File: config.mk
export PLATFORM = asap7
export DESIGN_NAME = spi_ctrl_multi_flat
export DESIGN_NICKNAME = d
export VERILOG_FILES = /design/src/rtl/spi_ctrl_multi_if.sv /design/src/rtl/spi_ctrl_multi.sv /design/src/flat_wrapper.sv
export SDC_FILE = /design/constraint.sdc
export NUM_CORES = 1
export LEC_CHECK = 0
export BUFFER_PORTS_ARGS = -buffer_cell BUFx4_ASAP7_75t_R
export CORE_ASPECT_RATIO = 0.7
export CORE_MARGIN = 2.5
export CORE_UTILIZATION = 58
export CORNER = BC
export DETAILED_ROUTE_END_ITERATION = 7
export PLACE_DENSITY = 0.81
export SYNTH_ARGS = -nofsm -noshare
export SYNTH_HDL_FRONTEND = slang
export SYNTH_SLANG_ARGS = --single-unit
File: constraint.sdc
# times in ps, capacitances in fF
create_clock -name clk -period 210 [get_ports clk]
set_input_delay 31.5 -clock clk [delete_from_list [all_inputs] [get_ports clk]]
set_output_delay 31.5 -clock clk [all_outputs]
set_load 1 [all_outputs]
File: src/rtl/spi_ctrl_multi_if.sv
// Host-side and pin-side signal bundle for spi_ctrl_multi.
// The slave modport is the controller; the master modport is the host plus the attached device.
interface spi_ctrl_multi_if #(
  parameter int DATA_WIDTH = 8,
  parameter int DIV_WIDTH  = 4,
  parameter int NUM_CS     = 1
);
  localparam int CSW = (NUM_CS > 1) ? $clog2(NUM_CS) : 1;

  logic                  spi_miso;
  logic [NUM_CS-1:0]     spi_select;
  logic                  spi_clk_out;
  logic                  spi_mosi;
  logic                  spi_dc;
  logic                  dc_in;
  logic                  end_txn;
  logic [CSW-1:0]        cs_sel;
  logic                  cpol;
  logic                  cpha;
  logic                  lsb_first;
  logic [DIV_WIDTH-1:0]  divider;
  logic [DATA_WIDTH-1:0] data_in;
  logic                  start;
  logic [DATA_WIDTH-1:0] data_out;
  logic                  busy;
  logic                  done;

  modport slave (
    input  spi_miso, dc_in, end_txn, cs_sel, cpol, cpha, lsb_first, divider, data_in, start,
    output spi_select, spi_clk_out, spi_mosi, spi_dc, data_out, busy, done
  );

  modport master (
    output spi_miso, dc_in, end_txn, cs_sel, cpol, cpha, lsb_first, divider, data_in, start,
    input  spi_select, spi_clk_out, spi_mosi, spi_dc, data_out, busy, done
  );
endinterface

File: src/rtl/spi_ctrl_multi.sv
// SPI controller with configurable word width, SCK divider, CPOL/CPHA, bit order and chip selects.
// Completion raises a one-cycle done pulse; data_out only updates on that cycle.
module spi_ctrl_multi #(
  parameter int DATA_WIDTH = 8,
  parameter int DIV_WIDTH  = 4,
  parameter int NUM_CS     = 1
) (
  input  logic           clk,
  input  logic           rstn,
  spi_ctrl_multi_if.slave bus
);
  localparam int EW = $clog2(2 * DATA_WIDTH + 1);
  localparam logic [EW-1:0] LAST_EDGE = EW'(2 * DATA_WIDTH);

  typedef enum logic {S_IDLE, S_XFER} state_t;

  state_t                r_state, w_state_nxt;
  logic [DATA_WIDTH-1:0] r_tx, r_rx, r_data_out;
  logic [NUM_CS-1:0]     r_sel;
  logic                  r_done, r_sck, r_dc, r_end, r_cpha, r_lsb;
  logic [DIV_WIDTH-1:0]  r_div, r_div_cnt;
  logic [EW-1:0]         r_edge_cnt;

  logic                  w_accept, w_edge, w_last, w_sample, w_shift;
  logic [EW-1:0]         w_k;
  logic [NUM_CS-1:0]     w_sel_dec;
  logic [DATA_WIDTH-1:0] w_rx_nxt, w_tx_sh;

  always_ff @(posedge clk or negedge rstn) begin
    if (!rstn) r_state <= S_IDLE;
    else       r_state <= w_state_nxt;
  end

  // An SCK edge falls on every cycle the half-period down-counter sits at zero.
  always_comb begin
    w_state_nxt = r_state;
    w_accept    = 1'b0;
    w_edge      = 1'b0;
    w_last      = 1'b0;
    w_sample    = 1'b0;
    w_shift     = 1'b0;
    w_k         = r_edge_cnt + EW'(1);
    case (r_state)
      S_IDLE: begin
        if (bus.start) begin
          w_accept    = 1'b1;
          w_state_nxt = S_XFER;
        end
      end
      S_XFER: begin
        if (r_div_cnt == '0) begin
          w_edge = 1'b1;
          w_last = (w_k == LAST_EDGE);
          if (r_cpha) begin
            w_sample = ~w_k[0];
            w_shift  = w_k[0] && (w_k != EW'(1));
          end else begin
            w_sample = w_k[0];
            w_shift  = ~w_k[0] && !w_last;
          end
          if (w_last) w_state_nxt = S_IDLE;
        end
      end
      default: w_state_nxt = S_IDLE;
    endcase
  end

  // Out-of-range cs_sel leaves every select high.
  always_comb begin
    w_sel_dec = '1;
    for (int i = 0; i < NUM_CS; i++) begin
      if (int'(bus.cs_sel) == i) w_sel_dec[i] = 1'b0;
    end
  end

  assign w_rx_nxt = r_lsb ? {bus.spi_miso, r_rx[DATA_WIDTH-1:1]} : {r_rx[DATA_WIDTH-2:0], bus.spi_miso};
  assign w_tx_sh  = r_lsb ? {1'b0, r_tx[DATA_WIDTH-1:1]} : {r_tx[DATA_WIDTH-2:0], 1'b0};

  always_ff @(posedge clk or negedge rstn) begin
    if (!rstn) begin
      r_tx       <= '0;
      r_rx       <= '0;
      r_data_out <= '0;
      r_sel      <= '1;
      r_done     <= 1'b0;
      r_sck      <= 1'b1;
      r_dc       <= 1'b0;
      r_end      <= 1'b0;
      r_cpha     <= 1'b0;
      r_lsb      <= 1'b0;
      r_div      <= '0;
      r_div_cnt  <= '0;
      r_edge_cnt <= '0;
    end else begin
      r_done <= 1'b0;
      if (w_accept) begin
        r_tx       <= bus.data_in;
        r_dc       <= bus.dc_in;
        r_end      <= bus.end_txn;
        r_cpha     <= bus.cpha;
        r_lsb      <= bus.lsb_first;
        r_div      <= bus.divider;
        r_div_cnt  <= bus.divider;
        r_sel      <= w_sel_dec;
        r_sck      <= bus.cpol;
        r_edge_cnt <= '0;
      end else if (r_state == S_XFER) begin
        if (w_edge) begin
          r_div_cnt  <= r_div;
          r_sck      <= ~r_sck;
          r_edge_cnt <= w_k;
          if (w_sample) r_rx <= w_rx_nxt;
          if (w_shift)  r_tx <= w_tx_sh;
          if (w_last) begin
            r_done     <= 1'b1;
            r_data_out <= w_sample ? w_rx_nxt : r_rx;
            if (r_end) r_sel <= '1;
          end
        end else begin
          r_div_cnt <= r_div_cnt - DIV_WIDTH'(1);
        end
      end
    end
  end

  assign bus.spi_select  = r_sel;
  assign bus.spi_clk_out = r_sck;
  assign bus.spi_mosi    = r_lsb ? r_tx[0] : r_tx[DATA_WIDTH-1];
  assign bus.spi_dc      = r_dc;
  assign bus.data_out    = r_data_out;
  assign bus.busy        = (r_state == S_XFER);
  assign bus.done        = r_done;
endmodule

File: src/flat_wrapper.sv
// flat-port wrapper written by rule: the top's interface ports become plain ports
module spi_ctrl_multi_flat 
#(
  parameter int DATA_WIDTH = 8,
  parameter int DIV_WIDTH  = 4,
  parameter int NUM_CS     = 1
)
  (clk, rstn, bus_spi_miso, bus_dc_in, bus_end_txn, bus_cs_sel, bus_cpol, bus_cpha, bus_lsb_first, bus_divider, bus_data_in, bus_start, bus_spi_select, bus_spi_clk_out, bus_spi_mosi, bus_spi_dc, bus_data_out, bus_busy, bus_done);
  spi_ctrl_multi_if #(.DATA_WIDTH(DATA_WIDTH), .DIV_WIDTH(DIV_WIDTH), .NUM_CS(NUM_CS)) bus_i ();
  input  logic clk;
  input  logic rstn;
  input wire logic [$bits(bus_i.spi_miso)-1:0] bus_spi_miso;
  input wire logic [$bits(bus_i.dc_in)-1:0] bus_dc_in;
  input wire logic [$bits(bus_i.end_txn)-1:0] bus_end_txn;
  input wire logic [$bits(bus_i.cs_sel)-1:0] bus_cs_sel;
  input wire logic [$bits(bus_i.cpol)-1:0] bus_cpol;
  input wire logic [$bits(bus_i.cpha)-1:0] bus_cpha;
  input wire logic [$bits(bus_i.lsb_first)-1:0] bus_lsb_first;
  input wire logic [$bits(bus_i.divider)-1:0] bus_divider;
  input wire logic [$bits(bus_i.data_in)-1:0] bus_data_in;
  input wire logic [$bits(bus_i.start)-1:0] bus_start;
  output wire logic [$bits(bus_i.spi_select)-1:0] bus_spi_select;
  output wire logic [$bits(bus_i.spi_clk_out)-1:0] bus_spi_clk_out;
  output wire logic [$bits(bus_i.spi_mosi)-1:0] bus_spi_mosi;
  output wire logic [$bits(bus_i.spi_dc)-1:0] bus_spi_dc;
  output wire logic [$bits(bus_i.data_out)-1:0] bus_data_out;
  output wire logic [$bits(bus_i.busy)-1:0] bus_busy;
  output wire logic [$bits(bus_i.done)-1:0] bus_done;
  assign bus_i.spi_miso = bus_spi_miso;
  assign bus_i.dc_in = bus_dc_in;
  assign bus_i.end_txn = bus_end_txn;
  assign bus_i.cs_sel = bus_cs_sel;
  assign bus_i.cpol = bus_cpol;
  assign bus_i.cpha = bus_cpha;
  assign bus_i.lsb_first = bus_lsb_first;
  assign bus_i.divider = bus_divider;
  assign bus_i.data_in = bus_data_in;
  assign bus_i.start = bus_start;
  assign bus_spi_select = bus_i.spi_select;
  assign bus_spi_clk_out = bus_i.spi_clk_out;
  assign bus_spi_mosi = bus_i.spi_mosi;
  assign bus_spi_dc = bus_i.spi_dc;
  assign bus_data_out = bus_i.data_out;
  assign bus_busy = bus_i.busy;
  assign bus_done = bus_i.done;
  spi_ctrl_multi #(.DATA_WIDTH(DATA_WIDTH), .DIV_WIDTH(DIV_WIDTH), .NUM_CS(NUM_CS)) u_core (.clk(clk), .rstn(rstn), .bus(bus_i));
endmodule
==> summary by stage, run 1 <==
Outcome
The run finished with clean final reports.

Timing
The final period utilization is 94.2%. The peak clock frequency supported by timing is between 5000 and 6000 MHz. Across the routed clock network, the largest skew measured is 3.90 ps. The smallest clock period supported by the final layout is computed as between 150 and 200 ps. The number of setup violations in the final report is 0. The minimum hold slack is 5.43 ps. The post-route worst setup slack is 12.2 ps. The transition time at the pin with the least slew margin is slightly below 90 ps. The setup TNS after final layout is 0 ps.

The count of final hold-check violations is 0. Setup repair after global routing left no endpoint under its margin. The number of slew-limit violations in the final report was 0. The tightest slew margin relative to the limit is between 70% and 80%.

Global routing
The first global-routing pass estimated between 1 and 1.5 mm of wire. The maximum number of pins on one net before global-route repair is 46. The number of global-route vias before repair is 2364. The total overflow left after global routing is 0.

The total global-route track usage is 5.10%.

Place
Once detailed placement completed, the half-perimeter wirelength came to 540 µm. Port buffering added 35 buffers. At the placement stage, the worst setup path has a slack of 17.9 ps. The final estimated routing congestion in global placement is between 0.5 and 0.6. The placed cell area is 44.3 µm².

Critical path
The worst setup path is launched from a register. The type of the worst setup path is register to register. The standard cell with the maximum stage delay on the critical path is DFFASRHQNx1. The top fanout value on the critical path is 16. STA puts the critical path data required time at 238 ps. The maximum single-stage delay on the critical path is approximately 57 ps. The critical path endpoint category is a register.

Walking the worst path, the cells encountered are BUFx6f, INVx1, AND5x1, AND2x4, OA21x2. For the worst setup path, the data arrival time is around 230 ps.

Final layout
In the final layout, the share of cells above drive strength 1 is 31.0%. From synthesis to final layout, the design area changed by 21.7%. The finished cells cover 45.0 µm².

After the last flow step, the layout net total stands at 380. The final design utilization is 73.1%. The count of antenna diodes in the layout is 0.

Routing
Wire segments on M3 add up to about 330 µm in the final route. The total number of vias is around 2.7k. The number of DRC violations after detailed-routing iteration 0 is 124. The routed design has ~700 µm of wire.

The post-detailed-route DRC marker count is 0. After detailed routing, the average wire length per cell comes to approximately 1.8 µm. In the detailed route, the total length drawn on M4 is approximately 90 µm. For this block, wires on M2 add up to around 270 µm.

The count of TritonRoute iterations in the first routing pass is 3. The per-cell via count in the routed design is ~6.6. The remaining number of nets flagged by the antenna check after routing is 0.

Power and ir drop
The worst supply voltage drop on vdd is 7770 µV. The leakage power is about 24 nW. Of the total power, the clock network draws about an eighth. Combinational logic is responsible for roughly half of the overall power.

The switching power share of the total is a little under two fifths. The relative contribution of sequential cells to total power is a little under two fifths. The internal power of the cells totals about 0.00081 W. The analysis attributes to net switching a power of ~0.0005 W. For this design the ratio of total power to cell area is a little under 30000 mW/mm².

Floorplanning
In this run the horizontal extent of the chip is approximately 15 µm. The overall die height is ~12 µm. The die area is roughly 170 µm². In this run the standard cell core region covers about 60 µm². For this configuration, the core starts out at a cell density of between 60 and 70%.

The number of rows created at floorplan is 24. The I/O pin count is 36.

Synth
Summed over its instances, the top area cell type makes up 46.1% of the synthesized netlist area. The combinational family with the most area after synthesis is compound AO/OA/AOI/OAI gates. The parity-gate share of the synthesized area counting xor and xnor cells is less than 1%. The number of synthesized register bits is 45. After synthesis the cells add up to 37.0 µm². The adder-cell area share of the yosys netlist is 0%. The number of warnings printed during yosys synthesis is 1. Of the total synthesized cell area, the portion taken by AND, OR, NAND and NOR gates is 19.8%. The post-synthesis average cell area is 0.138 µm². After synthesis, flip-flops and latches occupy 46.1% of the total area. After synthesis, the netlist uses 29 different library cells. The biggest area consumer among synthesized cells is DFFASRHQNx1. In the synthesized netlist, the number of instances is between 200 and 300. In the post-synthesis netlist, the biggest area contributors are DFFASRHQNx1 46%, NAND2x1 9.0%, AO21x1 7.8%, OA211x2 6.3%, INVx1 4.4%. The share of the synthesized area in compound gates (AO/OA/AOI/OAI) is about a quarter.

CTS
In this run the clock root is driven by a BUFx2. The number of sinks handled by clock tree synthesis is 45. Clock-pin slew was measured on the worst setup and hold paths at around 29 ps. The count of H-tree levels built during CTS is 2. The clock latency on the worst-skew pair is 41 ps. Buffers inserted during clock tree synthesis total 5.

The TritonCTS clock tree is built. Counting along the longest clock path gives a buffer depth of 2. After clock tree synthesis, the setup repair step added 0 buffers.

Job
Max-cap violations in this run came to 0.

Worst hold path
The worst hold-check path type is primary input to register.
==> cell usage after synthesis <==
library cell / number
DFFASRHQNx1: 45
NAND2x1: 38
OA211x2: 20
BUFx6f: 1
OAI21x1: 1
TIEHIx1: 1
AOI21x1: 8
OA22x2: 6
OR4x1: 3
XNOR2x2: 1
OR3x1: 5
OR2x2: 2
AND3x1: 7
AO221x1: 1
AND2x4: 1
NOR2x2: 1
AOI211x1: 2
NOR2x1: 18
AND2x2: 3
OA21x2: 15
AND5x1: 2
AO21x1: 33
AND4x1: 1
AO31x2: 1
AO32x1: 1
INVx2: 1
BUFx3: 3
INVx1: 37
BUFx2: 11
==> sequential cells by signal (all words and copies together), names as in the netlist <==
register,count
u_core.r_rx,8
u_core.r_end,1
u_core.r_div,4
u_core.r_cpha,1
u_core.r_edge_cnt,5
u_core.bus.spi_clk_out,1
u_core.r_tx,8
u_core.bus.busy,1
u_core.bus.spi_dc,1
u_core.r_div_cnt,4
u_core.bus.done,1
u_core.bus.data_out,8
u_core.bus.spi_select,1
u_core.r_lsb,1
==> worst max-delay path, delay by kind of cell, from the launching register on <==
kind / cells / cell delay, ps
and+or+nand+nor: 2 / 73
AOI/OAI and AO/OA: 1 / 20
buffers and inverters: 2 / 30
DFF: 1 / 57
==> what timing repair did <==
item | CTS | global route
hold buffers | 0 | 1
resized for setup | 0 | 0
hold endpoints to repair | 0 | 2
==> per-stage QoR <==
stage | power (W) | instances
3_5_place_dp | 0.00116 | 398
2_1_floorplan | 0.00104 | 313
4_1_cts | 0.00131 | 405
5_1_grt | 0.00136 | 406
3_3_place_gp | 0.00115 | 398
6_report | 0.00131 | 406
==> layout make-up <==
cell class,instances,area [µm²]
multi-input cells,170,17.0
well taps,48,1.40
flip-flops and latches,45,17.1
tie cells,45,1.97
fillers,350,16.6
repair buffers,53,5.31
inverters,38,1.68
clock buffers,7,0.612
==> layer usage <==
metal	vias to the layer above	share of wire, %	track usage (%)
M7	-	0	0
M1	1031	-	-
M4	25	13	2.58
M2	1456	38	12.0
M5	0	2.7	1.20
M6	0	0	0
M3	171	46	9.12
==> power groups by stage <==
stage	Clock (W)	Sequential [W]	Combinational, W
finish	0.000159	0.000488	0.000666
global route	0.000170	0.000494	0.000693
CTS	0.000161	0.000488	0.000662
detailed placement	0	0.000497	0.000660
global placement	0	0.000495	0.000654
floorplan	0	0.000491	0.000553
==> cells in the final DEF (no fill, tap or decap), types with 5 or more instances in the layout <==
cell / Yosys / final
OA21x2: 15 / 15
NOR2x1: 18 / 18
OA22x2: 6 / 6
OR3x1: 5 / 5
BUFx2: 11 / 7
BUFx3: 3 / 14
DFFASRHQNx1: 45 / 45
AO21x1: 33 / 33
AND3x1: 7 / 7
NAND2x1: 38 / 38
OA211x2: 20 / 20
BUFx4: 0 / 35
AOI21x1: 8 / 8
TIEHIx1: 1 / 45
INVx1: 37 / 37
==> worst paths after layout <==
path	from	to	slack (ps)	cells after the start
max	u_core.bus.busy	u_core.r_rx[7]	12	5
max in group asynchronous	rstn	u_core.bus.spi_clk_out	155	2
min	bus_cs_sel	u_core.bus.spi_select	5	3
min in group asynchronous	rstn	u_core.r_edge_cnt[0]	9	2
max reg2reg	u_core.bus.busy	u_core.r_rx[7]	12	5
min reg2reg	u_core.bus.data_out[6]	u_core.bus.data_out[6]	40	1
==> kinds of logic (layout without fill, tap and decap cells) <==
kind of cell           after synthesis  after routing
AND/OR/NAND/NOR                     81             81
buffers and inverters               53             98
other                                1             45
flip-flops                          45             45
XOR/XNOR                             1              1
AO/OA/AOI/OAI                       88             88
Note: power is estimated with default switching activity, not from simulation.
==> run 2: changes to the inputs <==
--- a/config.mk
+++ b/config.mk
@@ -12,6 +12,7 @@
 export CORNER = BC
 export DETAILED_ROUTE_END_ITERATION = 7
 export PLACE_DENSITY = 0.81
+export SETUP_SLACK_MARGIN = 15.0
 export SYNTH_ARGS = -nofsm -noshare
 export SYNTH_HDL_FRONTEND = slang
 export SYNTH_SLANG_ARGS = --single-unit
==> run 2 against run 1 <==
  * Sequential share of layout area down 1.0 points
  * Utilization up 2.0 points
  * Via count grew 0.97%
  * Clock power about the same
  * Non-clock buffer count up 10
  * Worst hold slack worse by 0.15 ps
  * Combinational power is 4.1% higher
  * Total power increased by 2.0%
  * Fmax up 1.8%
  * Setup slack better by 3.6 ps
  * Clock skew is essentially flat
  * Final area rose by 2.7%
  * Critical endpoint is now bus_busy
  * Largest cell class is now multi-input combinational cells
==> summary by stage, run 2 (synthesis results as in run 1) <==
Global routing
The wire length of the first global-routing pass was 1.16 mm (+0.43%). The maximum number of pins on one net before global-route repair is 46 (unchanged). The total global-route track usage is 5.12% (+0.024 points). The number of global-route vias before repair came to 2374 (+0.42%).

The M3 usage is 9.22% (+0.11 points). The global-route congestion overflow total came to 0 (unchanged). The busiest metal layer after global routing is M2. The M4 global-route usage was 2.58% (unchanged). The M2 track utilization from global routing is 12.0% (unchanged).

CTS
The clock-pin slew reported for the worst setup and hold paths after clock tree synthesis is 28 ps (about the same). TritonCTS built the clock tree. The clock root buffer master is BUFx2. The number of sinks handled by clock tree synthesis is 45 (unchanged). The total clock buffers created by CTS was 5 (unchanged). The count of H-tree levels built during CTS is 2 (unchanged). The clock latency on the worst-skew pair was 41 ps (about the same). The buffer levels on the longest clock path is 2 (unchanged).

Floorplanning
The die area is 170 µm² (unchanged). The starting density of the core is 60.1% (unchanged). The I/O pin count is 36 (unchanged). The floorplan core area came to 61.6 µm² (unchanged).

The number of rows created at floorplan is 24 (unchanged). The x dimension of the die came to 14.5 µm (unchanged). The overall die height came to 11.7 µm (unchanged).

Critical path
The top fanout value on the critical path was 5 (-11). The setup slack of the worst register-to-register path came to 16 ps (+4 ps). The required time reported for the critical path endpoint was 179 ps (-60 ps). The worst path arrival time is 163 ps (-64 ps). The kind of start point of the critical path is a register.

The critical path endpoint category is an output port. The critical path is of the register to output port type.

Timing
The final period utilization is 92.5% (-1.7 points). The setup TNS after final layout came to 0 ps (unchanged). The number of slew-limit violations in the final report is 0 (unchanged). The post-route worst setup slack is 15.8 ps (+3.59 ps).

Setup repair after global routing could not meet its margin everywhere. The setup clock skew after layout is 3.94 ps (+0.0383 ps). The peak clock frequency supported by timing is 5150 MHz (+1.8%).

The number of setup violations in the final report is 0 (unchanged). The count of final hold-check violations was 0 (unchanged). The transition time at the pin with the least slew margin was 101 ps (+12.0 ps). The minimum hold slack is 5.28 ps (-0.148 ps). The shortest period the worst path allows is 194 ps (-3.59 ps).

The tightest slew margin relative to the limit is 68.5% (-3.8 points).

Power and ir drop
The worst supply voltage drop on vdd came to 7600 µV (-2.2%). The leakage power was 24.9 nW (+4.9%). The power per cell area is 28900 mW/mm² (-0.75%).

Final layout
The fraction of final layout cells sized beyond drive strength 1 came to 33.4% (+2.4 points). The layout-stage area growth over the synthesis result is 25.0%. The library cells used most frequently in the layout, excluding fill and tap cells, are 45 x DFFASRHQNx1, 45 x TIEHIx1, 38 x NAND2x1.

The count of antenna diodes in the layout came to 0 (unchanged). The layout net count is 390 (+2.6%).

Routing
The number of DRC violations after detailed-routing iteration 0 is 79 (-36%). The post-detailed-route DRC marker count is 0 (unchanged). The remaining number of nets flagged by the antenna check after routing is 0 (unchanged).

The total number of vias is 2709 (+0.97%). The count of TritonRoute iterations in the first routing pass is 2 (-1). The detailed-route wire length per cell is 1.76 µm (+0.62%). The final routed wirelength across all metal layers is 733 µm (+3.1%). The per-cell via count in the routed design is 6.51 (-1.5%).

Job
The count of max-cap constraint violations was 0 (unchanged).

Outcome
The run finished with clean final reports.

Place
The final estimated routing congestion in global placement is 0.539 (unchanged). The detailed placement HPWL is 540 µm (unchanged). The port buffer count is 35 (unchanged).

The post-place setup slack was 17.9 ps (unchanged).

Worst hold path
In this run the worst hold path is classified as primary input to register.
[run 2: final cells by class]
type / instances / area, µm²
clock buffer: 7 / 0.612
fill: 342 / 15.3
inverter: 38 / 1.68
multi-input combinational: 170 / 17.2
sequential: 45 / 17.1
tap: 48 / 1.40
tie: 45 / 1.97
timing repair buffer: 63 / 6.34
[run 2: per-stage QoR]
stage | instance area [µm²] | std cells | power (W) | utilization [%]
6_report | 46.2 | 416 | 0.00134 | 75.1
5_1_grt | 46.2 | 416 | 0.00138 | 75.1
4_1_cts | 45.0 | 406 | 0.00132 | 73.1
3_5_place_dp | 44.3 | 398 | 0.00116 | 72.0
3_3_place_gp | 44.3 | 398 | 0.00115 | 72.0
2_1_floorplan | 38.9 | 313 | 0.00104 | -
[run 2: power by group]
part	internal [W]	switching, W
registers	0.000402	0.0000843
clock network	0.0000598	0.0000998
logic	0.000368	0.000324
[run 2: path summary, 6_finish.rpt]
path	start	to	cells past startpoint
min in group asynchronous	rstn	u_core.r_edge_cnt[0]	2
setup reg to reg	u_core.bus.busy	u_core.r_tx[7]	8
max in group asynchronous	rstn	u_core.bus.spi_select	2
hold reg to reg	u_core.bus.data_out[4]	u_core.bus.data_out[4]	1
setup / recovery	u_core.bus.busy	bus_busy	4
hold / removal	bus_cs_sel	u_core.bus.spi_select	3
[run 2: timing repair]
action,in CTS,in global routing
gates cloned,0,1
resized for setup,0,4
endpoints found under the hold margin,0,2
setup buffers,1,8
setup endpoints to repair,4,18
hold buffers,0,1
[run 2: routing by layer]
metal  up-vias  share of wire [%]  wire length, µm
M4          22                 11               82
M7           -                  0                0
M5           0                2.6               19
M2        1472                 39              283
M3         164                 47              348
M1        1051                  -                -
M6           0                  0                0
[run 2: worst max-delay path: stages (launching register included)]
cell and delay, ps:
DFFASRHQNx1 57, BUFx6f 20, INVx1 10, BUFx3 16, BUFx4 18
